--- config.mk ---
export PLATFORM = ihp-sg13g2
export DESIGN_NAME = layer_result_collector_flat
export DESIGN_NICKNAME = d
export VERILOG_FILES = /design/src/rtl/layer_result_collector_if.sv /design/src/rtl/layer_result_collector.sv /design/src/flat_wrapper.sv
export SDC_FILE = /design/constraint.sdc
export NUM_CORES = 1
export LEC_CHECK = 0
export BUFFER_PORTS_ARGS = -buffer_cell sg13g2_buf_4
export CAP_MARGIN = 20
export CORE_UTILIZATION = 58
export DETAILED_ROUTE_END_ITERATION = 16
export PLACE_DENSITY = 0.94
export SLEW_MARGIN = 10
export SYNTH_ARGS = -nofsm -noshare
export SYNTH_HDL_FRONTEND = slang
export SYNTH_SLANG_ARGS = --single-unit
--- constraint.sdc ---
create_clock -name clk -period 2 [get_ports clk]
set_input_delay 0.4 -clock clk [delete_from_list [all_inputs] [get_ports clk]]
set_output_delay 0.4 -clock clk [all_outputs]
set_load 0.02 [all_outputs]
--- src/rtl/layer_result_collector_if.sv ---
`default_nettype none
// ============================================================================
// Module   : layer_result_collector_if
// Purpose  : Bundles the neuron write stream, argmax request/response and
//            result handshake seen by layer_result_collector.
//            master = collector side, slave = surrounding environment.
// Revision : 1.0  initial release
// ============================================================================
interface layer_result_collector_if #(
  parameter int N_OUT   = 10,
  parameter int DATA_W  = 16,
  parameter int DIGIT_W = 8
) ();
  // neuron write stream
  logic                      nrn_valid;
  logic [DIGIT_W-1:0]        nrn_idx;
  logic [DATA_W-1:0]         nrn_data;
  logic                      nrn_ready;
  // argmax unit request / response
  logic                      sm_enable;
  logic [N_OUT*DATA_W-1:0]   sm_data;
  logic                      sm_layer_done;
  logic [DIGIT_W-1:0]        sm_digit;
  logic [DATA_W-1:0]         sm_max;
  // result handshake
  logic                      res_valid;
  logic                      res_ready;
  logic [DIGIT_W-1:0]        res_digit;
  logic [DATA_W-1:0]         res_max;
  // sticky error flags
  logic                      err_idx;
  logic                      err_timeout;
  logic                      err_mismatch;

  modport master (
    input  nrn_valid, nrn_idx, nrn_data,
    output nrn_ready,
    output sm_enable, sm_data,
    input  sm_layer_done, sm_digit, sm_max,
    output res_valid, res_digit, res_max,
    input  res_ready,
    output err_idx, err_timeout, err_mismatch
  );

  modport slave (
    output nrn_valid, nrn_idx, nrn_data,
    input  nrn_ready,
    input  sm_enable, sm_data,
    output sm_layer_done, sm_digit, sm_max,
    input  res_valid, res_digit, res_max,
    output res_ready,
    input  err_idx, err_timeout, err_mismatch
  );
endinterface
`default_nettype wire

--- src/rtl/layer_result_collector.sv ---
`default_nettype none
// ============================================================================
// Module   : layer_result_collector
// Purpose  : Packs the final layer's neuron outputs into a vector, requests an
//            argmax from the argmax unit and presents {digit,max} downstream
//            over a valid/ready handshake.
// Options  : ARGMAX_CHECK_EN - when defined, the returned digit/max is checked
//            against the collected vector and err_mismatch is raised on error.
// Revision : 1.0  initial release
// ============================================================================
module layer_result_collector #(
  parameter int N_OUT       = 10,
  parameter int DATA_W      = 16,
  parameter int DIGIT_W     = 8,
  parameter int TIMEOUT_CYC = 1024
) (
  input  logic                     clk,
  input  logic                     reset,   // synchronous, active-low
  layer_result_collector_if.master bus
);

  localparam logic [1:0] c_ST_COLLECT = 2'd0;
  localparam logic [1:0] c_ST_REQUEST = 2'd1;
  localparam logic [1:0] c_ST_RESULT  = 2'd2;

  localparam int                 c_CNT_W     = (TIMEOUT_CYC > 1) ? $clog2(TIMEOUT_CYC) : 1;
  localparam logic [c_CNT_W-1:0] c_CNT_LAST  = c_CNT_W'(TIMEOUT_CYC - 1);
  localparam logic [N_OUT-1:0]   c_MASK_FULL = '1;

  logic [1:0]              r_state;
  logic [N_OUT-1:0]        r_mask;
  logic [N_OUT*DATA_W-1:0] r_data;
  logic [c_CNT_W-1:0]      r_cnt;
  logic [DIGIT_W-1:0]      r_res_digit;
  logic [DATA_W-1:0]       r_res_max;
  logic                    r_err_idx;
  logic                    r_err_timeout;

  logic                    w_wr;
  logic                    w_idx_ok;
  logic [N_OUT-1:0]        w_mask_set;
  logic [N_OUT-1:0]        w_mask_next;
  logic                    w_capture;

  assign w_wr        = bus.nrn_valid && (r_state == c_ST_COLLECT);
  assign w_idx_ok    = bus.nrn_idx < DIGIT_W'(N_OUT);
  assign w_mask_next = r_mask | w_mask_set;
  assign w_capture   = (r_state == c_ST_REQUEST) && bus.sm_layer_done;

  // One-hot decode of the accepted write index; out-of-range indices hit nothing
  always_comb begin
    w_mask_set = '0;
    for (int i = 0; i < N_OUT; i++) begin
      if (w_wr && (bus.nrn_idx == DIGIT_W'(i))) begin
        w_mask_set[i] = 1'b1;
      end
    end
  end

  // Main FSM: collect vector, hold request until done or timeout, hand off result
  always_ff @(posedge clk) begin
    if (!reset) begin
      r_state       <= c_ST_COLLECT;
      r_mask        <= '0;
      r_data        <= '0;
      r_cnt         <= '0;
      r_res_digit   <= '0;
      r_res_max     <= '0;
      r_err_idx     <= 1'b0;
      r_err_timeout <= 1'b0;
    end else begin
      case (r_state)
        c_ST_COLLECT: begin
          for (int i = 0; i < N_OUT; i++) begin
            if (w_mask_set[i]) begin
              r_data[i*DATA_W +: DATA_W] <= bus.nrn_data;
            end
          end
          r_mask <= w_mask_next;
          if (w_wr && !w_idx_ok) begin
            r_err_idx <= 1'b1;
          end
          if (w_mask_next == c_MASK_FULL) begin
            r_state <= c_ST_REQUEST;
          end
        end
        c_ST_REQUEST: begin
          if (bus.sm_layer_done) begin
            r_res_digit <= bus.sm_digit;
            r_res_max   <= bus.sm_max;
            r_state     <= c_ST_RESULT;
          end else if (r_cnt == c_CNT_LAST) begin
            // abort: deliver a recognisable "no answer" result
            r_err_timeout <= 1'b1;
            r_res_digit   <= '1;
            r_res_max     <= '0;
            r_state       <= c_ST_RESULT;
          end else begin
            r_cnt <= r_cnt + c_CNT_W'(1);
          end
        end
        c_ST_RESULT: begin
          if (bus.res_ready) begin
            r_mask  <= '0;
            r_cnt   <= '0;
            r_state <= c_ST_COLLECT;
          end
        end
        default: begin
          r_state <= c_ST_COLLECT;
        end
      endcase
    end
  end

`ifdef ARGMAX_CHECK_EN
  logic w_hit_ok;
  logic w_over;
  logic r_err_mismatch;

  // Returned digit must point at an element equal to max, and no element may exceed max
  always_comb begin
    w_hit_ok = 1'b0;
    w_over   = 1'b0;
    for (int i = 0; i < N_OUT; i++) begin
      if ((bus.sm_digit == DIGIT_W'(i)) && (r_data[i*DATA_W +: DATA_W] == bus.sm_max)) begin
        w_hit_ok = 1'b1;
      end
      if ($signed(r_data[i*DATA_W +: DATA_W]) > $signed(bus.sm_max)) begin
        w_over = 1'b1;
      end
    end
  end

  // Sticky mismatch flag, evaluated only on the capture edge
  always_ff @(posedge clk) begin
    if (!reset) begin
      r_err_mismatch <= 1'b0;
    end else if (w_capture && (!w_hit_ok || w_over)) begin
      r_err_mismatch <= 1'b1;
    end
  end

  assign bus.err_mismatch = r_err_mismatch;
`else
  assign bus.err_mismatch = 1'b0;
`endif

  assign bus.nrn_ready   = (r_state == c_ST_COLLECT);
  assign bus.sm_enable   = (r_state == c_ST_REQUEST);
  assign bus.res_valid   = (r_state == c_ST_RESULT);
  assign bus.sm_data     = r_data;
  assign bus.res_digit   = r_res_digit;
  assign bus.res_max     = r_res_max;
  assign bus.err_idx     = r_err_idx;
  assign bus.err_timeout = r_err_timeout;

endmodule
`default_nettype wire

--- src/flat_wrapper.sv ---
// flat-port wrapper written by rule: the top's interface ports become plain ports
module layer_result_collector_flat 
#(
  parameter int N_OUT       = 10,
  parameter int DATA_W      = 16,
  parameter int DIGIT_W     = 8,
  parameter int TIMEOUT_CYC = 1024
)
  (clk, reset, bus_nrn_valid, bus_nrn_idx, bus_nrn_data, bus_nrn_ready, bus_sm_enable, bus_sm_data, bus_sm_layer_done, bus_sm_digit, bus_sm_max, bus_res_valid, bus_res_digit, bus_res_max, bus_res_ready, bus_err_idx, bus_err_timeout, bus_err_mismatch);
  layer_result_collector_if #(.N_OUT(N_OUT), .DATA_W(DATA_W), .DIGIT_W(DIGIT_W)) bus_i ();
  input  logic clk;
  input  logic reset;
  input wire logic [$bits(bus_i.nrn_valid)-1:0] bus_nrn_valid;
  input wire logic [$bits(bus_i.nrn_idx)-1:0] bus_nrn_idx;
  input wire logic [$bits(bus_i.nrn_data)-1:0] bus_nrn_data;
  output wire logic [$bits(bus_i.nrn_ready)-1:0] bus_nrn_ready;
  output wire logic [$bits(bus_i.sm_enable)-1:0] bus_sm_enable;
  output wire logic [$bits(bus_i.sm_data)-1:0] bus_sm_data;
  input wire logic [$bits(bus_i.sm_layer_done)-1:0] bus_sm_layer_done;
  input wire logic [$bits(bus_i.sm_digit)-1:0] bus_sm_digit;
  input wire logic [$bits(bus_i.sm_max)-1:0] bus_sm_max;
  output wire logic [$bits(bus_i.res_valid)-1:0] bus_res_valid;
  output wire logic [$bits(bus_i.res_digit)-1:0] bus_res_digit;
  output wire logic [$bits(bus_i.res_max)-1:0] bus_res_max;
  input wire logic [$bits(bus_i.res_ready)-1:0] bus_res_ready;
  output wire logic [$bits(bus_i.err_idx)-1:0] bus_err_idx;
  output wire logic [$bits(bus_i.err_timeout)-1:0] bus_err_timeout;
  output wire logic [$bits(bus_i.err_mismatch)-1:0] bus_err_mismatch;
  assign bus_i.nrn_valid = bus_nrn_valid;
  assign bus_i.nrn_idx = bus_nrn_idx;
  assign bus_i.nrn_data = bus_nrn_data;
  assign bus_nrn_ready = bus_i.nrn_ready;
  assign bus_sm_enable = bus_i.sm_enable;
  assign bus_sm_data = bus_i.sm_data;
  assign bus_i.sm_layer_done = bus_sm_layer_done;
  assign bus_i.sm_digit = bus_sm_digit;
  assign bus_i.sm_max = bus_sm_max;
  assign bus_res_valid = bus_i.res_valid;
  assign bus_res_digit = bus_i.res_digit;
  assign bus_res_max = bus_i.res_max;
  assign bus_i.res_ready = bus_res_ready;
  assign bus_err_idx = bus_i.err_idx;
  assign bus_err_timeout = bus_i.err_timeout;
  assign bus_err_mismatch = bus_i.err_mismatch;
  layer_result_collector #(.N_OUT(N_OUT), .DATA_W(DATA_W), .DIGIT_W(DIGIT_W), .TIMEOUT_CYC(TIMEOUT_CYC)) u_core (.clk(clk), .reset(reset), .bus(bus_i));
endmodule
# [Word-level counts from Yosys, hierarchy flattened]
# Index checks and enable logic that the tools add are counted.
[classes] n_addsub=1 magnitude_cmp=1 eq_ne=18 n_mux=24 bitwise=2 n_reduce_logical=34
[op_table] cell="10-bit case mux with 2 select lines" n=2
[op_table] cell="8-bit by 3-bit == test with 1-bit output (second input constant)" n=4
[op_table] cell="16-bit 2-to-1 mux" n=2
[op_table] cell="10-bit 2-to-1 mux" n=3
[op_table] cell="2-bit AND reduction" n=13
[op_table] cell="10-bit == test (second input constant)" n=2
[op_table] cell="8-bit by 2-bit == test with 1-bit output (second input constant)" n=2
[op_table] cell="8-bit by 4-bit == test with 1-bit output (second input constant)" n=2
[op_table] cell="8-bit 2-to-1 mux" n=2
[op_table] cell="1-bit logical AND" n=12
[op_table] cell="10-bit by 1-bit adder with 10-bit output (second input constant)" n=1
[op_table] cell="1-bit 2-to-1 mux" n=10
[op_table] cell="10-bit bitwise OR" n=1
[op_table] cell="8-bit by 1-bit == test with 1-bit output (second input constant)" n=1
[op_table] cell="8-bit zero test" n=1
[op_table] cell="8-bit by 4-bit less-than comparator with 1-bit output (second input constant)" n=1
[op_table] cell="2-bit 2-to-1 mux" n=4
[op_table] cell="2-bit case mux with 3 select lines" n=1
[op_table] cell="3-bit AND reduction" n=2
[op_table] cell="2-bit nonzero test" n=3
[op_table] cell="2-bit by 1-bit != test with 1-bit output (second input constant)" n=2
[op_table] cell="2-bit != test (second input constant)" n=2
[op_table] cell="4-bit AND reduction" n=1
[op_table] cell="3-bit by 1-bit != test with 1-bit output (second input constant)" n=1
[op_table] cell="5 further kinds" n=5
[word_totals] ff_bits=208 output_inout_bits=190

# [Depth between registers and ports, before layout]
# Gate-level depths: netlist (run 1).
[depth] depth_word=8 ltp_mapped=9

# [Worst setup path before layout (run 1)]
# Ideal clock, no wire load.
[synth_path] path_type="input port to flip-flop" startpoint="in bus_nrn_idx[7]" endpoint="reg u_core.r_data[38] (netlist: u_core.bus.sm_data[38])" setup_time_ns=0.117 arrival_ns=1.268 required_ns=1.883 slack_ns=0.615 cell_stages=7 n_path_buf=2 cell_sequence="or4_2 -> nor3_1 -> nand2_1 -> buf_4 -> buf_8 -> mux2_1 -> and2_1"
[synth_via] elab_chain_cells=4
[synth_lines] item="start: declaration" line="flat_wrapper.sv:14" rtl="input wire logic [$bits(bus_i.nrn_idx)-1:0] bus_nrn_idx;"
[synth_lines] item="8-bit by 2-bit == test with 1-bit output" line="layer_result_collector.sv:54" rtl="if (w_wr && (bus.nrn_idx == DIGIT_W'(i))) begin"
[synth_lines] item="1-bit logical AND" line="layer_result_collector.sv:54"
[synth_lines] item="1-bit 2-to-1 mux" line="layer_result_collector.sv:54"
[synth_lines] item="2-bit AND reduction (no source line)"
[synth_lines] item="end signal: indexed assignment" line="layer_result_collector.sv:76" rtl="r_data[i*DATA_W +: DATA_W] <= bus.nrn_data;"
[synth_lines] item="end: declaration" line="layer_result_collector.sv:32" rtl="logic [N_OUT*DATA_W-1:0] r_data;"
# No other way between the ends.
# A chain may end at the register's enable or synchronous reset.

# [Worst setup path after layout (run 1)]
[layout_path] startpoint="reg u_core.r_state[1]" endpoint="reg u_core.r_cnt[2]"
[layout_via] elab_chain_cells=3 elab_cells_between_ends=8
[layout_lines] item="start: declaration" line="layer_result_collector.sv:30" rtl="logic [1:0] r_state;"
[layout_lines] item="start signal: assignment" line="layer_result_collector.sv:63" rtl="r_state <= c_ST_COLLECT;"
[layout_lines] item="start signal: assignment" line="layer_result_collector.sv:84" rtl="r_state <= c_ST_REQUEST;"
[layout_lines] item="start signal: assignment" line="layer_result_collector.sv:91" rtl="r_state <= c_ST_RESULT;"
[layout_lines] item="2-bit by 1-bit == test with 1-bit output or 2-bit == test (tied branches)"
[layout_lines] item="2-bit != test (no source line), or another cell as far along"
[layout_lines] item="4-bit AND reduction (no source line)"
[layout_lines] item="end signal: assignment" line="layer_result_collector.sv:99" rtl="r_cnt <= r_cnt + c_CNT_W'(1);"
[layout_lines] item="end: declaration" line="layer_result_collector.sv:33" rtl="logic [c_CNT_W-1:0] r_cnt;"
# Parallel ways exist; a longest one is shown, timed or not.

==> results of run 1 <==
[worst max-delay path, stage by stage (launching register included)]
cell and delay (ps):
dfrbpq_1 180, buf_1 150, nor2b_1 270, nand2b_1 290, nor2b_2 200, nand2_1 170, or4_1 190, o21ai_1 40
[flip-flops by register name, indices dropped and copies added, names as in the netlist]
signal / cells
u_core.r_state: 2
u_core.r_mask: 10
u_core.bus.err_timeout: 1
u_core.bus.res_digit: 8
u_core.bus.err_idx: 1
u_core.bus.sm_data: 160
u_core.bus.res_max: 16
u_core.r_cnt: 10
[how the worst max path moves through the flow]
stage,endpoint,slack (ps),cells past startpoint
floorplan,u_core.bus.sm_data[38],610,7
detailed placement,u_core.bus.sm_data[56],170,7
finish,u_core.r_cnt[2],390,7
global placement,u_core.bus.sm_data[52],230,7
global route,u_core.r_cnt[2],200,7
CTS,u_core.r_cnt[2],400,7
[stage by stage]
stage / util, % / power, uW / instance area (um^2) / worst slack (ps) / hold slack, ps
final: 80.5 / 9300 / 23500 / 390 / 289
after CTS: 80.5 / 9290 / 23500 / 398 / 272
after global placement: 75.7 / 5930 / 22100 / 226 / 279
after global routing: 80.5 / 9480 / 23500 / 198 / 261
after detailed placement: 75.7 / 5940 / 22100 / 172 / 282
after floorplan: - / 5820 / 18700 / 615 / 266
[report_power, final]
group	total, uW	internal [uW]	switching (uW)
clock network	3400	2200	1190
logic	262	81.0	181
registers	5640	5640	2.73
total	9300	7930	1380
[per-layer routing]
metal	global-route usage, %	vias to the layer above	wire length [um]
Metal4	0.787	4	2520
Metal1	-	3990	-
Metal3	18.8	334	17500
Metal5	0	-	11
Metal2	34.2	3711	22500
[area by class of cell]
| cell class | count | area share (%) |
|---|---|---|
| Tie cell | 209 | 6.45 |
| Timing Repair Buffer | 351 | 18.4 |
| Clock buffer | 33 | 5.90 |
| Sequential cell | 208 | 43.3 |
| Multi-Input combinational cell | 598 | 25.4 |
| Inverter | 24 | 0.555 |
[layout by cell type, fill, tap and decap left out, types with 2 or more instances in the layout]
cell | Yosys | final
a21o_1 | 2 | 2
a21oi_1 | 123 | 123
a21oi_2 | 8 | 8
a221oi_1 | 2 | 2
a22oi_1 | 18 | 18
and2_1 | 71 | 71
and4_1 | 4 | 4
buf_1 | 32 | 102
buf_16 | 0 | 28
buf_2 | 31 | 7
buf_4 | 8 | 241
buf_8 | 11 | 6
dfrbpq_1 | 208 | 208
inv_1 | 24 | 24
mux2_1 | 64 | 64
nand2_1 | 101 | 101
nand2_2 | 13 | 13
nand2b_1 | 103 | 103
nand3_1 | 3 | 3
nand4_1 | 5 | 5
nor2_1 | 36 | 36
nor2b_1 | 3 | 3
nor3_1 | 3 | 3
nor4_2 | 2 | 2
o21ai_1 | 25 | 25
or2_1 | 3 | 3
or4_1 | 2 | 2
tiehi | 1 | 208
[cells by family after synthesis]
family	count (synthesis)	share of synthesized area [%]
buffers and inverters	106	5.93
other	2	0.0844
DFF	208	59.3
and+or+nand+nor	356	18.0
AOI/OAI and AO/OA	178	9.94
muxes	64	6.75
==> results.json, run 1 <==
{
  "clockBufferDepth": 3,
  "wirelength_um": 42500,
  "gr-total-overflow": 0,
  "synth_seq_cells": 208,
  "syn_avg_cell_area_um2": 18.8,
  "startpoint_type": "register",
  "vias_per_cell": 5.65,
  "postCtsSetupBuffers": 0,
  "path_max_fanout": 8,
  "ant_nets": 0,
  "vias": 8039,
  "arrival_ps": 1780,
  "syn_area_um2": 17200,
  "stdcell_count": 1423,
  "max_freq_ghz": 0.621,
  "synth.distinct_cells": 35,
  "rsz0062_at_grt": "no",
  "n_tap_cell": 0,
  "slew_headroom_pct": 83.6,
  "die_h_um": 207,
  "critPathLaunch": "u_core.r_state[1]",
  "antenna_found_initial": 0,
  "synth_commonest_cells": "208 x dfrbpq_1, 123 x a21oi_1, 103 x nand2b_1",
  "finalSetupTns_ps": 0,
  "slew_violations": 0,
  "multiInputGateArea_um2": 5970,
  "io_pins": 243,
  "reg2reg_slack_ps": 390,
  "cap_violations": 0,
  "outcome": "complete, no violations",
  "grt_max_degree": 9,
  "register_area_um2": 10200,
  "grt_pass1_wl_um": 62800,
  "rr_endpoint": "u_core.r_cnt[2]",
  "drc": 0,
  "h-tree-depth": 2,
  "first_pass_iters": 5,
  "rows": 45,
  "wire_per_inst_um": 29.9,
  "worstHoldEndpoint": "u_core.bus.sm_data[62]",
  "fanout_violations": 0,
  "cp-end-kind": "register",
  "tritoncts": "built",
  "gp_congestion": 0.553,
  "power_density_nw_per_um2": 396,
  "period_share_pct": 80.5,
  "setup_viol": 0,
  "p_leak_uw": 0.563,
  "clk_latency_ps": 300,
  "ir_drop_mv": 4.09,
  "rr_worst_depth": 7,
  "ys.flop_type": "dfrbpq_1",
  "numCtsBuffers": 31,
  "yosysWarnings": 1,
  "synth_largest_area_cell": "dfrbpq_1",
  "grt_use_total_pct": 13.0,
  "post_cts_resized": 0,
  "seq_area_frac_synth_pct": 59.3,
  "hold_buffers": 0,
  "critical_path_required_ps": 2170,
  "clock_sinks": 208,
  "root_buffer": "buf_8",
  "worst_pin_slew_ps": 410,
  "worstReg2RegStart": "u_core.r_state[1]",
  "worst_hold_path_type": "in2reg",
  "final_nets": 1476,
  "dieArea_um2": 42900,
  "clkTransAtPathRegs_ps": 30,
  "placed_cells": 1390,
  "initial_utilization_pct": 58.8,
  "dr.first_iter.drc_count": 588,
  "post-synth-top-count-cell": "dfrbpq_1",
  "die_w_um": 207,
  "hold_start": "reset",
  "antenna_cells": 0,
  "path_class": "reg2reg",
  "core_area_um2": 29200,
  "area_growth_pct": 36.8,
  "drive_above_1_share_pct": 21.7,
  "fillers": 1039,
  "hold_violations": 0,
  "min_path_cells": 2,
  "synthTopCellsByArea": "dfrbpq_1 59%, mux2_1 6.8%, a21oi_1 6.5%",
  "synth_top_cell_area_share_pct": 59.3,
  "port_buffers": 241,
  "skew_ps": 6.39,
  "grt_pass1_vias": 8037,
  "hpwlAfterDp_um": 32600,
  "finalCriticalPeriod_ps": 1610,
  "synth_cells": 914
}
(Power assumes the default switching activity.)
==> inputs of run 2 (changes only) <==
ABC_AREA = 1   (was default)
CORE_UTILIZATION = 54   (was 58)
PLACE_DENSITY = 0.89   (was 0.94)
clock period = 1.5 ns   (was 2 ns; I/O delays follow)
==> results.json, run 2 <==
{
  "outcome": "complete, no violations",
  "stdcell_count": 1556,
  "critical_path_required_ps": 1200,
  "drc": 0,
  "fillers": 1173,
  "grt_max_degree": 9,
  "hpwlAfterDp_um": 33300,
  "clock_sinks": 208,
  "synthSimpleGateAreaFrac_pct": 7.04,
  "clockBufferDepth": 3,
  "initial_utilization_pct": 54.9,
  "clk_latency_ps": 300,
  "rsz0062_at_grt": "no",
  "antenna_cells": 0,
  "fanout_violations": 0,
  "h-tree-depth": 2,
  "root_buffer": "buf_8",
  "arrival_ps": 1080,
  "layout_common_cells": "256 x buf_4, 208 x tiehi, 206 x dfrbpq_1",
  "vias": 8817,
  "worst_hold_path_type": "in2reg",
  "post-synth-top-count-cell": "dfrbpq_1",
  "area_growth_pct": 41.4,
  "die_h_um": 211,
  "path_max_fanout": 6,
  "p_leak_uw": 0.637,
  "ir_drop_mv": 8.02,
  "startpoint_type": "register",
  "slew_headroom_pct": 87.1,
  "rows": 46,
  "final_nets": 1609,
  "syn_avg_cell_area_um2": 16.4,
  "vias_per_cell": 5.67,
  "yosysWarnings": 1,
  "dr.first_iter.drc_count": 644,
  "finalCriticalPeriod_ps": 1380,
  "synth_cells": 1021,
  "hold_violations": 0,
  "ant_nets": 0,
  "grt_pass1_wl_um": 66300,
  "synth_largest_area_cell": "dfrbpq_1",
  "setup_viol": 0,
  "core_area_um2": 30500,
  "clkTransAtPathRegs_ps": 30,
  "synth_top_cell_area_share_pct": 60.8,
  "largest_register_ff_count": 160,
  "seq_area_frac_synth_pct": 60.8,
  "power_density_nw_per_um2": 527,
  "hold_buffers": 0,
  "hold_ws_ps": 181,
  "tritoncts": "built",
  "worst_pin_slew_ps": 323,
  "gr-total-overflow": 0,
  "numCtsBuffers": 31,
  "synth_commonest_cells": "208 x dfrbpq_1, 195 x inv_1, 192 x a21oi_1",
  "gp_congestion": 0.564,
  "grt_use_total_pct": 13.0,
  "cp-end-kind": "output port",
  "antenna_found_initial": 0,
  "path_class": "reg2out",
  "n_tap_cell": 0,
  "first_pass_iters": 4,
  "wire_per_inst_um": 28.7,
  "final_common_cell": "buf_4",
  "grt_pass1_vias": 8590,
  "synth.distinct_cells": 28,
  "synth_compound_area_share_pct": 21.2,
  "dieArea_um2": 44600,
  "die_w_um": 211,
  "wirelength_um": 44600,
  "max_freq_ghz": 0.726,
  "slew_violations": 0,
  "drive_above_1_share_pct": 22.2,
  "synth_mux_area_share_pct": 0,
  "synth_seq_cells": 208,
  "period_share_pct": 91.8,
  "syn_area_um2": 16800,
  "cap_violations": 0,
  "io_pins": 243,
  "ys.flop_type": "dfrbpq_1",
  "synth_comb_area_leader": "compound AO/OA/AOI/OAI gates",
  "finalSetupTns_ps": 0,
  "synthXorXnorAreaFrac_pct": 0.0866,
  "power.total_uw": 12500,
  "placed_cells": 1517,
  "skew_ps": 10.3,
  "synthTopCellsByArea": "dfrbpq_1 61%, a21oi_1 10%, o21ai_1 9.1%",
  "port_buffers": 241
}
## run 2: cells by family after synthesis
family,Yosys count
other,2
XOR/XNOR,1
AND/OR/NAND/NOR,143
flip-flops,208
buffers and inverters,287
AO/OA/AOI/OAI,380
## run 2: worst max-delay path: stages (launching register included)
cell	delay (ps)
dfrbpq_1	210
inv_1	40
nor2_1	80
buf_1	150
buf_1	150
buf_4	130
## run 2: path summary, 6_finish.rpt
path | end | slack [ps] | depth (start not counted) | start
worst max-delay path | bus_res_valid | 120 | 5 | u_core.r_state[1]
worst min register to register | u_core.bus.res_digit[7] | 290 | 2 | u_core.bus.res_digit[7]
worst min-delay path | u_core.bus.res_max[1] | 180 | 3 | bus_sm_max[1]
worst max register to register | u_core.bus.sm_data[132] | 120 | 10 | u_core.r_state[1]
## run 2: metal layers
layer | vias to the layer above | routed length [um] | share of wire, % | track usage, %
Metal1 | 4310 | - | - | -
Metal5 | - | 36 | 0.081 | 0
Metal4 | 6 | 3080 | 6.9 | 1.32
Metal2 | 4102 | 22800 | 51 | 33.5
Metal3 | 399 | 18700 | 42 | 19.1
## run 2: where the power goes
group          switching [uW]  internal (uW)
Combinational             291            133
Sequential               5.34           7530
Clock                    1590           2940
## run 2: final cells by class
| type | count | area (um^2) | share of cell area [%] |
|---|---|---|---|
| inverters | 198 | 1080 | 4.57 |
| multi-input cells | 524 | 4770 | 20.1 |
| repair buffers | 384 | 4750 | 20.0 |
| tie cells | 209 | 1520 | 6.40 |
| flip-flops and latches | 208 | 10200 | 43.0 |
| clock buffers | 33 | 1390 | 5.86 |
## run 2: through the flow
stage	util [%]	instance area (um^2)	worst slack [ps]
global placement	72.8	22200	8.19
detailed placement	72.8	22200	-30.4
CTS	77.3	23600	47.7
global route	77.6	23700	7.87
floorplan	-	18300	232
finish	77.6	23700	123
## run 2: repair_timing
action,in CTS,in global routing
gates resized for setup,0,7
endpoints found under the setup margin,0,101
setup buffers,0,6
